`src/rtl/alu_multicycle.sv`:
```
// Clocked ALU with a valid/ready handshake. Single-cycle ops finish on the accept edge.
// MUL (shift-add) and DIVU (restoring) iterate one bit per cycle over WIDTH cycles.
module alu_multicycle #(
  parameter int unsigned WIDTH = 32,
  parameter int unsigned SHW   = $clog2(WIDTH)
) (
  input  logic             clk,
  input  logic             reset,
  input  logic             in_valid,
  output logic             in_ready,
  input  logic [WIDTH-1:0] a,
  input  logic [WIDTH-1:0] b,
  input  logic [5:0]       alufn,
  output logic             out_valid,
  input  logic             out_ready,
  output logic [WIDTH-1:0] otp,
  output logic             zero,
  output logic             overflow,
  output logic             illegal
);

  localparam logic [5:0] OpAdd  = 6'b000000;
  localparam logic [5:0] OpSub  = 6'b000001;
  localparam logic [5:0] OpMul  = 6'b000010;
  localparam logic [5:0] OpDivu = 6'b000011;
  localparam logic [5:0] OpAnd  = 6'b000100;
  localparam logic [5:0] OpOr   = 6'b000101;
  localparam logic [5:0] OpXor  = 6'b000110;
  localparam logic [5:0] OpNor  = 6'b000111;
  localparam logic [5:0] OpSll  = 6'b001000;
  localparam logic [5:0] OpSrl  = 6'b001001;
  localparam logic [5:0] OpSra  = 6'b001010;

  localparam logic [SHW-1:0] CntLast = SHW'(WIDTH - 1);

  typedef enum logic [1:0] {StIdle, StBusy, StDone} state_e;

  state_e           state_q, state_d;
  logic [5:0]       op_q, op_d;
  logic [WIDTH-1:0] b_q, b_d;
  logic [WIDTH-1:0] q_q, q_d;
  logic [WIDTH-1:0] acc_q, acc_d;
  logic [SHW-1:0]   cnt_q, cnt_d;
  logic [WIDTH-1:0] otp_q, otp_d;
  logic             zero_q, zero_d;
  logic             ovf_q, ovf_d;
  logic             ill_q, ill_d;

  // Single-cycle datapath, fed straight from the inputs on the accept edge.
  logic [WIDTH-1:0] sum, diff, sra_res, sc_res;
  logic [SHW-1:0]   shamt;
  logic             sc_ovf, sc_ill;

  assign sum     = a + b;
  assign diff    = a - b;
  assign shamt   = b[SHW-1:0];
  assign sra_res = $unsigned($signed(a) >>> shamt);

  always_comb begin
    sc_res = '0;
    sc_ovf = 1'b0;
    sc_ill = 1'b0;
    case (alufn)
      OpAdd: begin
        sc_res = sum;
        sc_ovf = (a[WIDTH-1] == b[WIDTH-1]) && (sum[WIDTH-1] != a[WIDTH-1]);
      end
      OpSub: begin
        sc_res = diff;
        sc_ovf = (a[WIDTH-1] != b[WIDTH-1]) && (diff[WIDTH-1] != a[WIDTH-1]);
      end
      OpAnd:   sc_res = a & b;
      OpOr:    sc_res = a | b;
      OpXor:   sc_res = a ^ b;
      OpNor:   sc_res = ~(a | b);
      OpSll:   sc_res = a << shamt;
      OpSrl:   sc_res = a >> shamt;
      OpSra:   sc_res = sra_res;
      default: sc_ill = 1'b1;
    endcase
  end

  // Iterative datapath. acc holds the product high half (MUL) or the remainder (DIVU);
  // q holds the multiplier shifting out (MUL) or the dividend/quotient (DIVU).
  logic [WIDTH:0]   mul_sum;
  logic [WIDTH:0]   div_shift;
  logic [WIDTH-1:0] div_sub;
  logic             div_ge;
  logic [WIDTH-1:0] iter_acc, iter_q;
  logic             is_mul;

  assign is_mul    = (op_q == OpMul);
  assign mul_sum   = {1'b0, acc_q} + (q_q[0] ? {1'b0, b_q} : {(WIDTH + 1){1'b0}});
  assign div_shift = {acc_q, q_q[WIDTH-1]};
  assign div_ge    = div_shift >= {1'b0, b_q};
  assign div_sub   = div_shift[WIDTH-1:0] - b_q;

  always_comb begin
    if (is_mul) begin
      iter_acc = mul_sum[WIDTH:1];
      iter_q   = {mul_sum[0], q_q[WIDTH-1:1]};
    end else begin
      iter_acc = div_ge ? div_sub : div_shift[WIDTH-1:0];
      iter_q   = {q_q[WIDTH-2:0], div_ge};
    end
  end

  always_comb begin
    state_d = state_q;
    op_d    = op_q;
    b_d     = b_q;
    q_d     = q_q;
    acc_d   = acc_q;
    cnt_d   = cnt_q;
    otp_d   = otp_q;
    zero_d  = zero_q;
    ovf_d   = ovf_q;
    ill_d   = ill_q;
    case (state_q)
      StIdle: begin
        if (in_valid) begin
          op_d = alufn;
          b_d  = b;
          if (alufn == OpMul || alufn == OpDivu) begin
            q_d     = a;
            acc_d   = '0;
            cnt_d   = '0;
            state_d = StBusy;
          end else begin
            otp_d   = sc_res;
            zero_d  = (sc_res == '0);
            ovf_d   = sc_ovf;
            ill_d   = sc_ill;
            state_d = StDone;
          end
        end
      end
      StBusy: begin
        acc_d = iter_acc;
        q_d   = iter_q;
        cnt_d = cnt_q + 1'b1;
        if (cnt_q == CntLast) begin
          cnt_d   = '0;
          ill_d   = 1'b0;
          state_d = StDone;
          if (is_mul) begin
            otp_d = iter_q;
            ovf_d = (iter_acc != '0);
          end else if (b_q == '0) begin
            otp_d = '1;
            ovf_d = 1'b1;
          end else begin
            otp_d = iter_q;
            ovf_d = 1'b0;
          end
          zero_d = (otp_d == '0);
        end
      end
      StDone: begin
        if (out_ready) state_d = StIdle;
      end
      default: state_d = StIdle;
    endcase
  end

  always_ff @(posedge clk) begin
    if (reset) begin
      state_q <= StIdle;
      op_q    <= '0;
      b_q     <= '0;
      q_q     <= '0;
      acc_q   <= '0;
      cnt_q   <= '0;
      otp_q   <= '0;
      zero_q  <= 1'b0;
      ovf_q   <= 1'b0;
      ill_q   <= 1'b0;
    end else begin
      state_q <= state_d;
      op_q    <= op_d;
      b_q     <= b_d;
      q_q     <= q_d;
      acc_q   <= acc_d;
      cnt_q   <= cnt_d;
      otp_q   <= otp_d;
      zero_q  <= zero_d;
      ovf_q   <= ovf_d;
      ill_q   <= ill_d;
    end
  end

  assign in_ready  = (state_q == StIdle);
  assign out_valid = (state_q == StDone);
  assign otp       = otp_q;
  assign zero      = zero_q;
  assign overflow  = ovf_q;
  assign illegal   = ill_q;

endmodule

```
`config.mk`:
```
export PLATFORM = asap7
export DESIGN_NAME = alu_multicycle
export DESIGN_NICKNAME = d
export VERILOG_FILES = /design/src/rtl/alu_multicycle.sv
export SDC_FILE = /design/constraint.sdc
export NUM_CORES = 1
export LEC_CHECK = 0
export ABC_AREA = 1
export BUFFER_PORTS_ARGS = -buffer_cell BUFx2_ASAP7_75t_R
export CAP_MARGIN = 20
export CORE_MARGIN = 1.2
export CORE_UTILIZATION = 30
export CORNER = TC
export DETAILED_ROUTE_END_ITERATION = 8
export GPL_ROUTABILITY_DRIVEN = 0
export PLACE_DENSITY_LB_ADDON = 0.1
export SYNTH_ARGS = -nofsm -noshare
export SYNTH_HDL_FRONTEND = slang
export SYNTH_SLANG_ARGS = --single-unit
```
`constraint.sdc`:
```
# times in ps, capacitances in fF
create_clock -name clk -period 668 [get_ports clk]
set_clock_uncertainty 10 [all_clocks]
set_input_delay 100.2 -clock clk [delete_from_list [all_inputs] [get_ports clk]]
set_output_delay 100.2 -clock clk [all_outputs]
set_load 0.5 [all_outputs]
```
==> results of run 1 <==
==> worst paths after layout <==
check,from,end
max,q_q[0]$_SDFFE_PP0P_,overflow$_SDFFE_PP0P_
min reg2reg,op_q[3]$_SDFFE_PP0P_,op_q[3]$_SDFFE_PP0P_
max reg2reg,q_q[0]$_SDFFE_PP0P_,overflow$_SDFFE_PP0P_
min,alufn[1],op_q[1]$_SDFFE_PP0P_
==> logic make-up (layout without fill, tap and decap cells) <==
kind of cell,after synthesis,after routing,share of synthesized area (%)
and+or+nand+nor,1593,1593,37.2
DFF,144,144,10.6
AOI/OAI and AO/OA,1345,1345,36.7
adders and majority gates,7,7,0.306
buffers and inverters,705,715,9.43
xor gates and xnor gates,141,141,5.72
==> per-stage QoR <==
stage / util, % / instance area, sq um / instances
floorplan: - / 395 / 3935
global placement: 31.1 / 405 / 4246
detailed placement: 31.1 / 405 / 4246
CTS: 31.8 / 414 / 4278
global route: 31.8 / 414 / 4278
finish: 31.8 / 414 / 4278
==> registers in the layout (all words and copies together), names as in the netlist, 2 cells and up <==
register and count:
acc_q 32, b_q 32, otp 32, q_q 32
op_q 6, cnt_q 5, state_q 2
==> cell type report <==
| cell class | instances | area (sq um) | share of cell area (%) |
|---|---|---|---|
| Multi-Input combinational cell | 3086 | 316 | 76.4 |
| Sequential cell | 144 | 42.0 | 10.2 |
| Inverter | 508 | 22.5 | 5.45 |
| Timing Repair Buffer | 175 | 14.6 | 3.54 |
| Tap cell | 333 | 9.71 | 2.35 |
| Clock buffer | 20 | 6.25 | 1.51 |
| Clock inverter | 12 | 2.41 | 0.582 |
==> layer usage <==
metal / global-route usage [%] / vias to the layer above / routed length [microns]
M4: 1.65 / 200 / 833
M6: 0 / 0 / 0
M3: 26.3 / 1611 / 7940
M5: 1.87 / 2 / 320
M1: - / 12800 / -
M7: 0 / - / 0
M2: 27.7 / 20000 / 6260
==> cells in the final DEF, fill, tap and decap left out, types with 19 or more instances in the layout <==
cell	n
AND2x2	270
AND3x1	63
AO21x1	369
AOI21x1	338
BUFx2	111
BUFx3	49
DFFHQNx1	143
INVx1	491
NAND2x1	521
NAND3x1	74
NOR2x1	538
NOR3x1	19
OA211x2	22
OA21x2	211
OAI21x1	328
OR2x2	21
OR3x1	54
XNOR2x2	35
XOR2x2	105
==> critical path: stages (launching register included) <==
cell	delay (ps)
DFFHQNx2	69
BUFx6f	31
BUFx3	43
NOR2x1	34
XOR2x2	43
INVx1	19
NOR2x1	20
NAND2x1	30
NOR2x1	27
NAND2x1	22
INVx1	12
NAND2x1	17
NAND3x1	12
AOI21x1	15
AOI21x1	19
NAND2x1	15
NOR2x1	15
NAND2x1	18
NOR2x1	19
AOI21x1	20
OAI21x1	15
AOI21x1	14
==> report_power, final <==
part,switching (mW),leakage (nW),internal [mW],total [mW]
Combinational,0.318,338,0.185,0.504
Clock,0.145,11.6,0.213,0.358
Sequential,0.0172,32.0,0.272,0.289
Total,0.481,381,0.670,1.15
==> results_dict.tcl, run 1 <==
set metrics [dict create \
    status "finished, final reports clean" \
    syn_avg_cell_area_sq_um 0.100 \
    crit_fanout 24 \
    cts.sinks 144 \
    fin_crit_ps 582 \
    ys_ff_latch 144 \
    yosysSeqAreaShare_pct 10.6 \
    hold_viol 0 \
    grt_max_degree 67 \
    synth_cells 3935 \
    crit_type "reg -> reg" \
    nets 4010 \
    tritoncts "done" \
    ys_types 42 \
    cts.clk_slew.worst_paths_ps 14 \
    power.leakage_nw 381 \
    post_cts_resized 0 \
    ant_nets 0 \
    worst_ep_required_time_ps 723 \
    ir_drop_mv 2.51 \
    setup.worst_path.end_class "register" \
    num_vias 34600 \
    synthesis.nets 4013 \
    via_per_inst 8.10 \
    fp.dieH_microns 38.7 \
    r2r.worst_path.cells 21 \
    first_pass_iters 4 \
    grt_remaining_overflow 0 \
    die_w_microns 38.7 \
    wl_per_cell_microns 3.59 \
    min_path_cells 2 \
    cts_setup_buffers 0 \
    synthTopCellsByCount "NOR2x1 (538), NAND2x1 (521), INVx1 (497)" \
    h-tree-depth 4 \
    period_share_pct 87.1 \
    drcViolationCount 0 \
    setup_tns_ps 0 \
    synth_most_common_cell "NOR2x1" \
    routed_wl_mm 15.4 \
    power.density_nw_per_um2 2780 \
    drt_iter0_drc 471 \
    hold-worst-slack_ps 40.6 \
    syn_to_final_growth_pct 4.62 \
    grt_pass1_vias 29300 \
    rows 133 \
    ctsHoldBuffers 0 \
    slew_headroom_pct 35.6 \
    clk_latency_ps 88 \
    grt_pass1_wl_mm 20.9 \
    antenna_cells 0 \
    drv_cap 0 \
    rsz0062_at_grt "no" \
    track_usage_pct 12.0 \
    synth.area.top_cells "NOR2x1 (12%), NAND2x1 (12%), DFFHQNx1 (11%)" \
    initial_utilization_pct 30.4 \
    startpoint_type "register" \
    core_area_sq_um 1300 \
    synth_ff_type "DFFHQNx1" \
    yosysWarnings 1 \
    yosysTopAreaCell "NOR2x1" \
    async_reset_ff_share_pct 0 \
    n_fill_cell 7015 \
    rrSetupSlack_ps 86 \
    fp.dieArea_sq_um 1500 \
    fin_ws_ps 86.0 \
    max_freq_ghz 1.72 \
    cts_buffers 17 \
    cp.arrival_ps 637 \
    finalSetupViolCount 0 \
    ios 111 \
    detailed_place_hpwl_mm 13.0 \
    synthesis.area_sq_um 395 \
    synth_top_area_share_pct 11.9 \
    drv_slew 0 \
    cts_root_buf "BUFx8" \
    hp-class "in -> reg" \
    io_buffer_count 110 \
    final_layout_size_suffix_gt1_share_pct 22.9 \
    clockBufferDepth 2 \
    post-place-ws_ps 83.4 \
    total_power_mw 1.15 \
    worst_slew_pin_slew_ps 206 \
]
Power figures use the tool's default switching activity.
==> run 2, diff against run 1 <==
- clock period: 668 -> 670 ps (I/O delays scaled with it)
==> run 2 against run 1 <==
Against the previous run: non-clock buffer count is 3 lower; sequential share of layout area hardly changed; sequential power hardly changed; routed wire length is 0.66% lower; fmax is 4.5% lower; worst hold slack worse by 3.6 ps; flip-flop and latch count stayed put; register-to-register slack worse by 26 ps; critical path depth is 1 higher; core utilization hardly changed; largest cell class unchanged.
==> results_dict.tcl, run 2 (synthesis gave the netlist of run 1 again) <==
set metrics [dict create \
    instances_no_fill 4275 \
    wl_per_cell_microns 3.57 \
    fin_ws_ps 60.4 \
    startpoint_type "register" \
    fp.dieArea_sq_um 1500 \
    n_fill_cell 6946 \
    power.leakage_nw 381 \
    fp.dieH_microns 38.7 \
    grt_pass1_vias 29100 \
    dp_cells 4243 \
    placed_area_sq_um 405 \
    fin_crit_ps 610 \
    nets 4007 \
    num_vias 34200 \
    cts_root_buf "BUFx8" \
    antenna_cells 0 \
    post_cts_resized 0 \
    clk_latency_ps 88 \
    grt_max_degree 69 \
    via_per_inst 8.00 \
    ctsHoldBuffers 0 \
    grt_pass1_wl_mm 20.8 \
    min_path_cells 2 \
    crit_fanout 37 \
    hold-worst-slack_ps 37.0 \
    worst_slew_pin_slew_ps 188 \
    drv_slew 0 \
    worst_ep_required_time_ps 725 \
    period_share_pct 91.0 \
    setup.worst_path.end_class "register" \
    rows 133 \
    slew_headroom_pct 41.2 \
    total_power_mw 1.15 \
    syn_to_final_growth_pct 4.68 \
    final_cell_mix "NOR2x1 (538), NAND2x1 (521), INVx1 (491)" \
    reg2reg_to "overflow$_SDFFE_PP0P_" \
    m3_length_mm 7.91 \
    path_buf_inv 4 \
    grt_remaining_overflow 0 \
    r2r.worst_path.cells 22 \
    finalSetupViolCount 0 \
    drv_cap 0 \
    rrSetupSlack_ps 60 \
    mostFrequentLayoutCell "NOR2x1" \
    hold_viol 0 \
    crit_type "reg -> reg" \
    cp.arrival_ps 664 \
    final_util_pct 31.8 \
    status "finished, final reports clean" \
    core_area_sq_um 1300 \
    cp_top_family "simple AND/OR/NAND/NOR gates" \
    cts.sinks 144 \
    first_pass_iters 4 \
    setup_tns_ps 0 \
    h-tree-depth 4 \
    drt_iter0_drc 521 \
    max_freq_ghz 1.64 \
    clockBufferDepth 2 \
    drcViolationCount 0 \
    cpMostUsedCell "NOR2x1" \
    rsz0062_at_grt "no" \
    cp_slowest_stage_delay_ps 84 \
    cts.clk_slew.worst_paths_ps 16 \
    final_area_sq_um 414 \
    final_layout_size_suffix_gt1_share_pct 22.8 \
    ant_nets 0 \
    io_buffer_count 110 \
    ir_drop_mv 2.35 \
    tritoncts "done" \
    detailed_place_hpwl_mm 12.9 \
    timing.rr.start "q_q[0]$_SDFFE_PP0P_" \
    hp-class "in -> reg" \
    ios 111 \
    min_from "alufn[1]" \
    routed_wl_mm 15.3 \
    crit_chain "BUFx6f, NOR2x1, NAND2x1, INVx1, NOR2x1, NAND2x1, NOR2x1, INVx1, NOR2x1, INVx1, AOI21x1, OAI21x1, AND2x2, NOR2x1, NOR2x1, NAND2x1, NOR2x1, NAND2x1, NOR2x1, AOI21x1, OAI21x1, AOI21x1" \
    cts_buffers 17 \
    crit_slowest_cell "DFFHQNx2" \
    track_usage_pct 11.9 \
    drt-m2-wl_mm 6.12 \
    initial_utilization_pct 30.4 \
    hold_end "op_q[1]$_SDFFE_PP0P_" \
    cts_setup_buffers 0 \
    wl_m4_microns 858 \
    die_w_microns 38.7 \
    post-place-ws_ps 75.1 \
    power.density_nw_per_um2 2780 \
]
run 2: metal layers:
metal | part of all wire [%] | global-route usage [%]
M7 | 0 | 0
M6 | 0 | 0
M5 | 2.4 | 2.00
M4 | 5.6 | 2.05
M3 | 52 | 26.3
M2 | 40 | 26.8
run 2: power by group:
part | switching [mW] | internal [mW]
logic | 0.317 | 0.185
clock network | 0.143 | 0.219
registers | 0.0165 | 0.271
run 2: layout make-up:
class | instances | area, sq um | share of cell area (%)
inverters | 508 | 22.5 | 5.44
multi-input cells | 3086 | 316 | 76.4
clock buffers | 21 | 6.50 | 1.57
flip-flops and latches | 144 | 42.0 | 10.1
clock inverters | 11 | 2.67 | 0.645
repair buffers | 172 | 14.4 | 3.47
well taps | 333 | 9.71 | 2.35
run 2: how the worst max path moves through the flow:
stage,start,endpoint,depth (start not counted)
2_1_floorplan,b[3],zero$_SDFFE_PP0P_,20
3_3_place_gp,q_q[0]$_SDFFE_PP0P_,overflow$_SDFFE_PP0P_,22
3_5_place_dp,q_q[0]$_SDFFE_PP0P_,overflow$_SDFFE_PP0P_,22
4_1_cts,q_q[0]$_SDFFE_PP0P_,overflow$_SDFFE_PP0P_,22
5_1_grt,acc_q[1]$_SDFFE_PP0P_,overflow$_SDFFE_PP0P_,19
6_report,q_q[0]$_SDFFE_PP0P_,overflow$_SDFFE_PP0P_,22
==> run 3, diff against run 2 <==
- CORE_UTILIZATION: 30 -> 52
- HOLD_SLACK_MARGIN: default -> 15.0
==> run 3 against run 2 <==
Against the previous run: sequential power is essentially flat; sequential share of layout area grew 0.12 points; combinational power shrank 3%; cell count shrank 2.2%; clock power shrank 7.7%; power shrank 3.7%; die area shrank 40%; critical endpoint unchanged; largest power group unchanged.
==> results_dict.tcl, run 3 (synthesis gave the netlist of run 1 again) <==
set metrics [dict create \
    setup_tns_ps 0 \
    grt_remaining_overflow 0 \
    fin_crit_ps 601 \
    clockBufferDepth 2 \
    startpoint_type "register" \
    cp.arrival_ps 653 \
    tritoncts "done" \
    worst_ep_required_time_ps 723 \
    cts_setup_buffers 0 \
    instances_no_fill 4181 \
    p_seq_share_pct 25.9 \
    drcViolationCount 0 \
    fin_ws_ps 69.1 \
    wl_per_cell_microns 3.02 \
    rows 101 \
    setup.worst_path.end_class "register" \
    total_power_mw 1.11 \
    reg2reg_to "overflow$_SDFFE_PP0P_" \
    final_layout_size_suffix_gt1_share_pct 22.6 \
    power.leakage_nw 377 \
    hp-class "in -> reg" \
    hold_end "op_q[1]$_SDFFE_PP0P_" \
    cts.clk_slew.worst_paths_ps 14 \
    post_cts_resized 0 \
    syn_to_final_growth_pct 3.45 \
    period_share_pct 89.7 \
    worst_slew_pin_slew_ps 227 \
    drv_slew 0 \
    nets 3993 \
    finalSetupViolCount 0 \
    fp.dieH_microns 30.0 \
    ios 111 \
    cts_root_buf "BUFx8" \
    min_from "alufn[1]" \
    grt_pass1_vias 28900 \
    routed_wl_mm 12.6 \
    hold-worst-slack_ps 39.0 \
    via_per_inst 8.21 \
    core_area_sq_um 750 \
    cpMostUsedCell "NOR2x1" \
    ant_nets 0 \
    detailed_place_hpwl_mm 10.7 \
    initial_utilization_pct 52.8 \
    switchingPower_mw 0.459 \
    num_vias 34300 \
    status "finished, final reports clean" \
    mostFrequentLayoutCell "NOR2x1" \
    crit_slowest_cell "DFFHQNx2" \
    p_int_mw 0.649 \
    hold_viol 0 \
    final_cell_mix "NOR2x1 (538), NAND2x1 (521), INVx1 (491)" \
    cts_buffers 17 \
    antenna_cells 0 \
    track_usage_pct 16.5 \
    rsz0062_at_grt "no" \
    timing.rr.start "q_q[0]$_SDFFE_PP0P_" \
    cts.sinks 144 \
    min_path_cells 2 \
    first_pass_iters 4 \
    p_comb_share_pct 44.0 \
    drt_iter0_drc 583 \
    rrSetupSlack_ps 69 \
    h-tree-depth 4 \
    sw_frac_of_total_pct 41.4 \
    dp_cells 4149 \
    max_freq_ghz 1.66 \
    cp_slowest_stage_delay_ps 73 \
    io_buffer_count 110 \
    grt_pass1_wl_mm 17.9 \
    clockPowerShare_pct 30.1 \
    clk_latency_ps 87 \
    crit_type "reg -> reg" \
    ctsHoldBuffers 0 \
    grt_max_degree 69 \
    power.density_nw_per_um2 2710 \
    die_w_microns 30.0 \
    crit_chain "BUFx6f, NOR2x1, NAND2x1, INVx1, NOR2x1, NAND2x1, NOR2x1, INVx1, NOR2x1, INVx1, AOI21x1, OAI21x1, AND2x2, NOR2x1, NOR2x1, NAND2x1, NOR2x1, NAND2x1, NOR2x1, AOI21x1, OAI21x1, AOI21x1" \
    drv_cap 0 \
    fp.dieArea_sq_um 899 \
    crit_fanout 40 \
    ir_drop_mv 2.59 \
    r2r.worst_path.cells 22 \
    post-place-ws_ps 85.6 \
    slew_headroom_pct 29.0 \
]
## run 3: changes by cell type in the layout (fill, tap and decap cells not counted), sizes merged
| cell | change |
|---|---|
| CKINVDC | -1 |
| BUF | -15 |
| INV | +2 |
## run 3: how the worst max path moves through the flow
stage | from | to | slack, ps | cells past startpoint
final | q_q[0]$_SDFFE_PP0P_ | overflow$_SDFFE_PP0P_ | 69 | 22
after floorplan | b[3] | zero$_SDFFE_PP0P_ | 168 | 20
after CTS | q_q[0]$_SDFFE_PP0P_ | overflow$_SDFFE_PP0P_ | 80 | 22
after global routing | q_q[0]$_SDFFE_PP0P_ | overflow$_SDFFE_PP0P_ | 48 | 22
after global placement | alufn[2] | zero$_SDFFE_PP0P_ | 87 | 20
after detailed placement | alufn[3] | zero$_SDFFE_PP0P_ | 86 | 19
## run 3: area by class of cell
cell class,count,area [sq um]
Timing Repair Buffer,158,12.7
Fill cell,4650,340
Multi-Input combinational cell,3086,316
Clock buffer,20,5.79
Clock inverter,12,2.58
Sequential cell,144,42.0
Inverter,508,22.5
Tap cell,253,7.38
## run 3: per-layer routing
layer	routed length, microns	vias to the layer above	global-route usage, %
M2	4440	18900	36.6
M5	418	4	3.51
M7	0	-	0
M3	6390	2389	35.6
M6	0	2	0
M4	1390	260	3.85
M1	-	12800	-
## run 3: critical path: cells and delay by family (launching register included)
| family | cells | cell delay [ps] |
|---|---|---|
| compound gates | 5 | 86 |
| flops | 1 | 73 |
| buf+inv | 4 | 93 |
| simple gates | 13 | 284 |
## run 3: stage by stage
stage                     instance area, sq um  utilization, %
after floorplan                            395               -
after global placement                     401            53.5
after detailed placement                   401            53.5
after CTS                                  409            54.6
after global routing                       409            54.6
final                                      409            54.6
## run 3: power by group through the flow
stage,registers [mW],logic (mW),clock network [mW]
detailed placement,0.294,0.480,0
finish,0.287,0.488,0.334
global placement,0.294,0.481,0
CTS,0.287,0.482,0.336
global route,0.288,0.504,0.344
floorplan,0.284,0.417,0
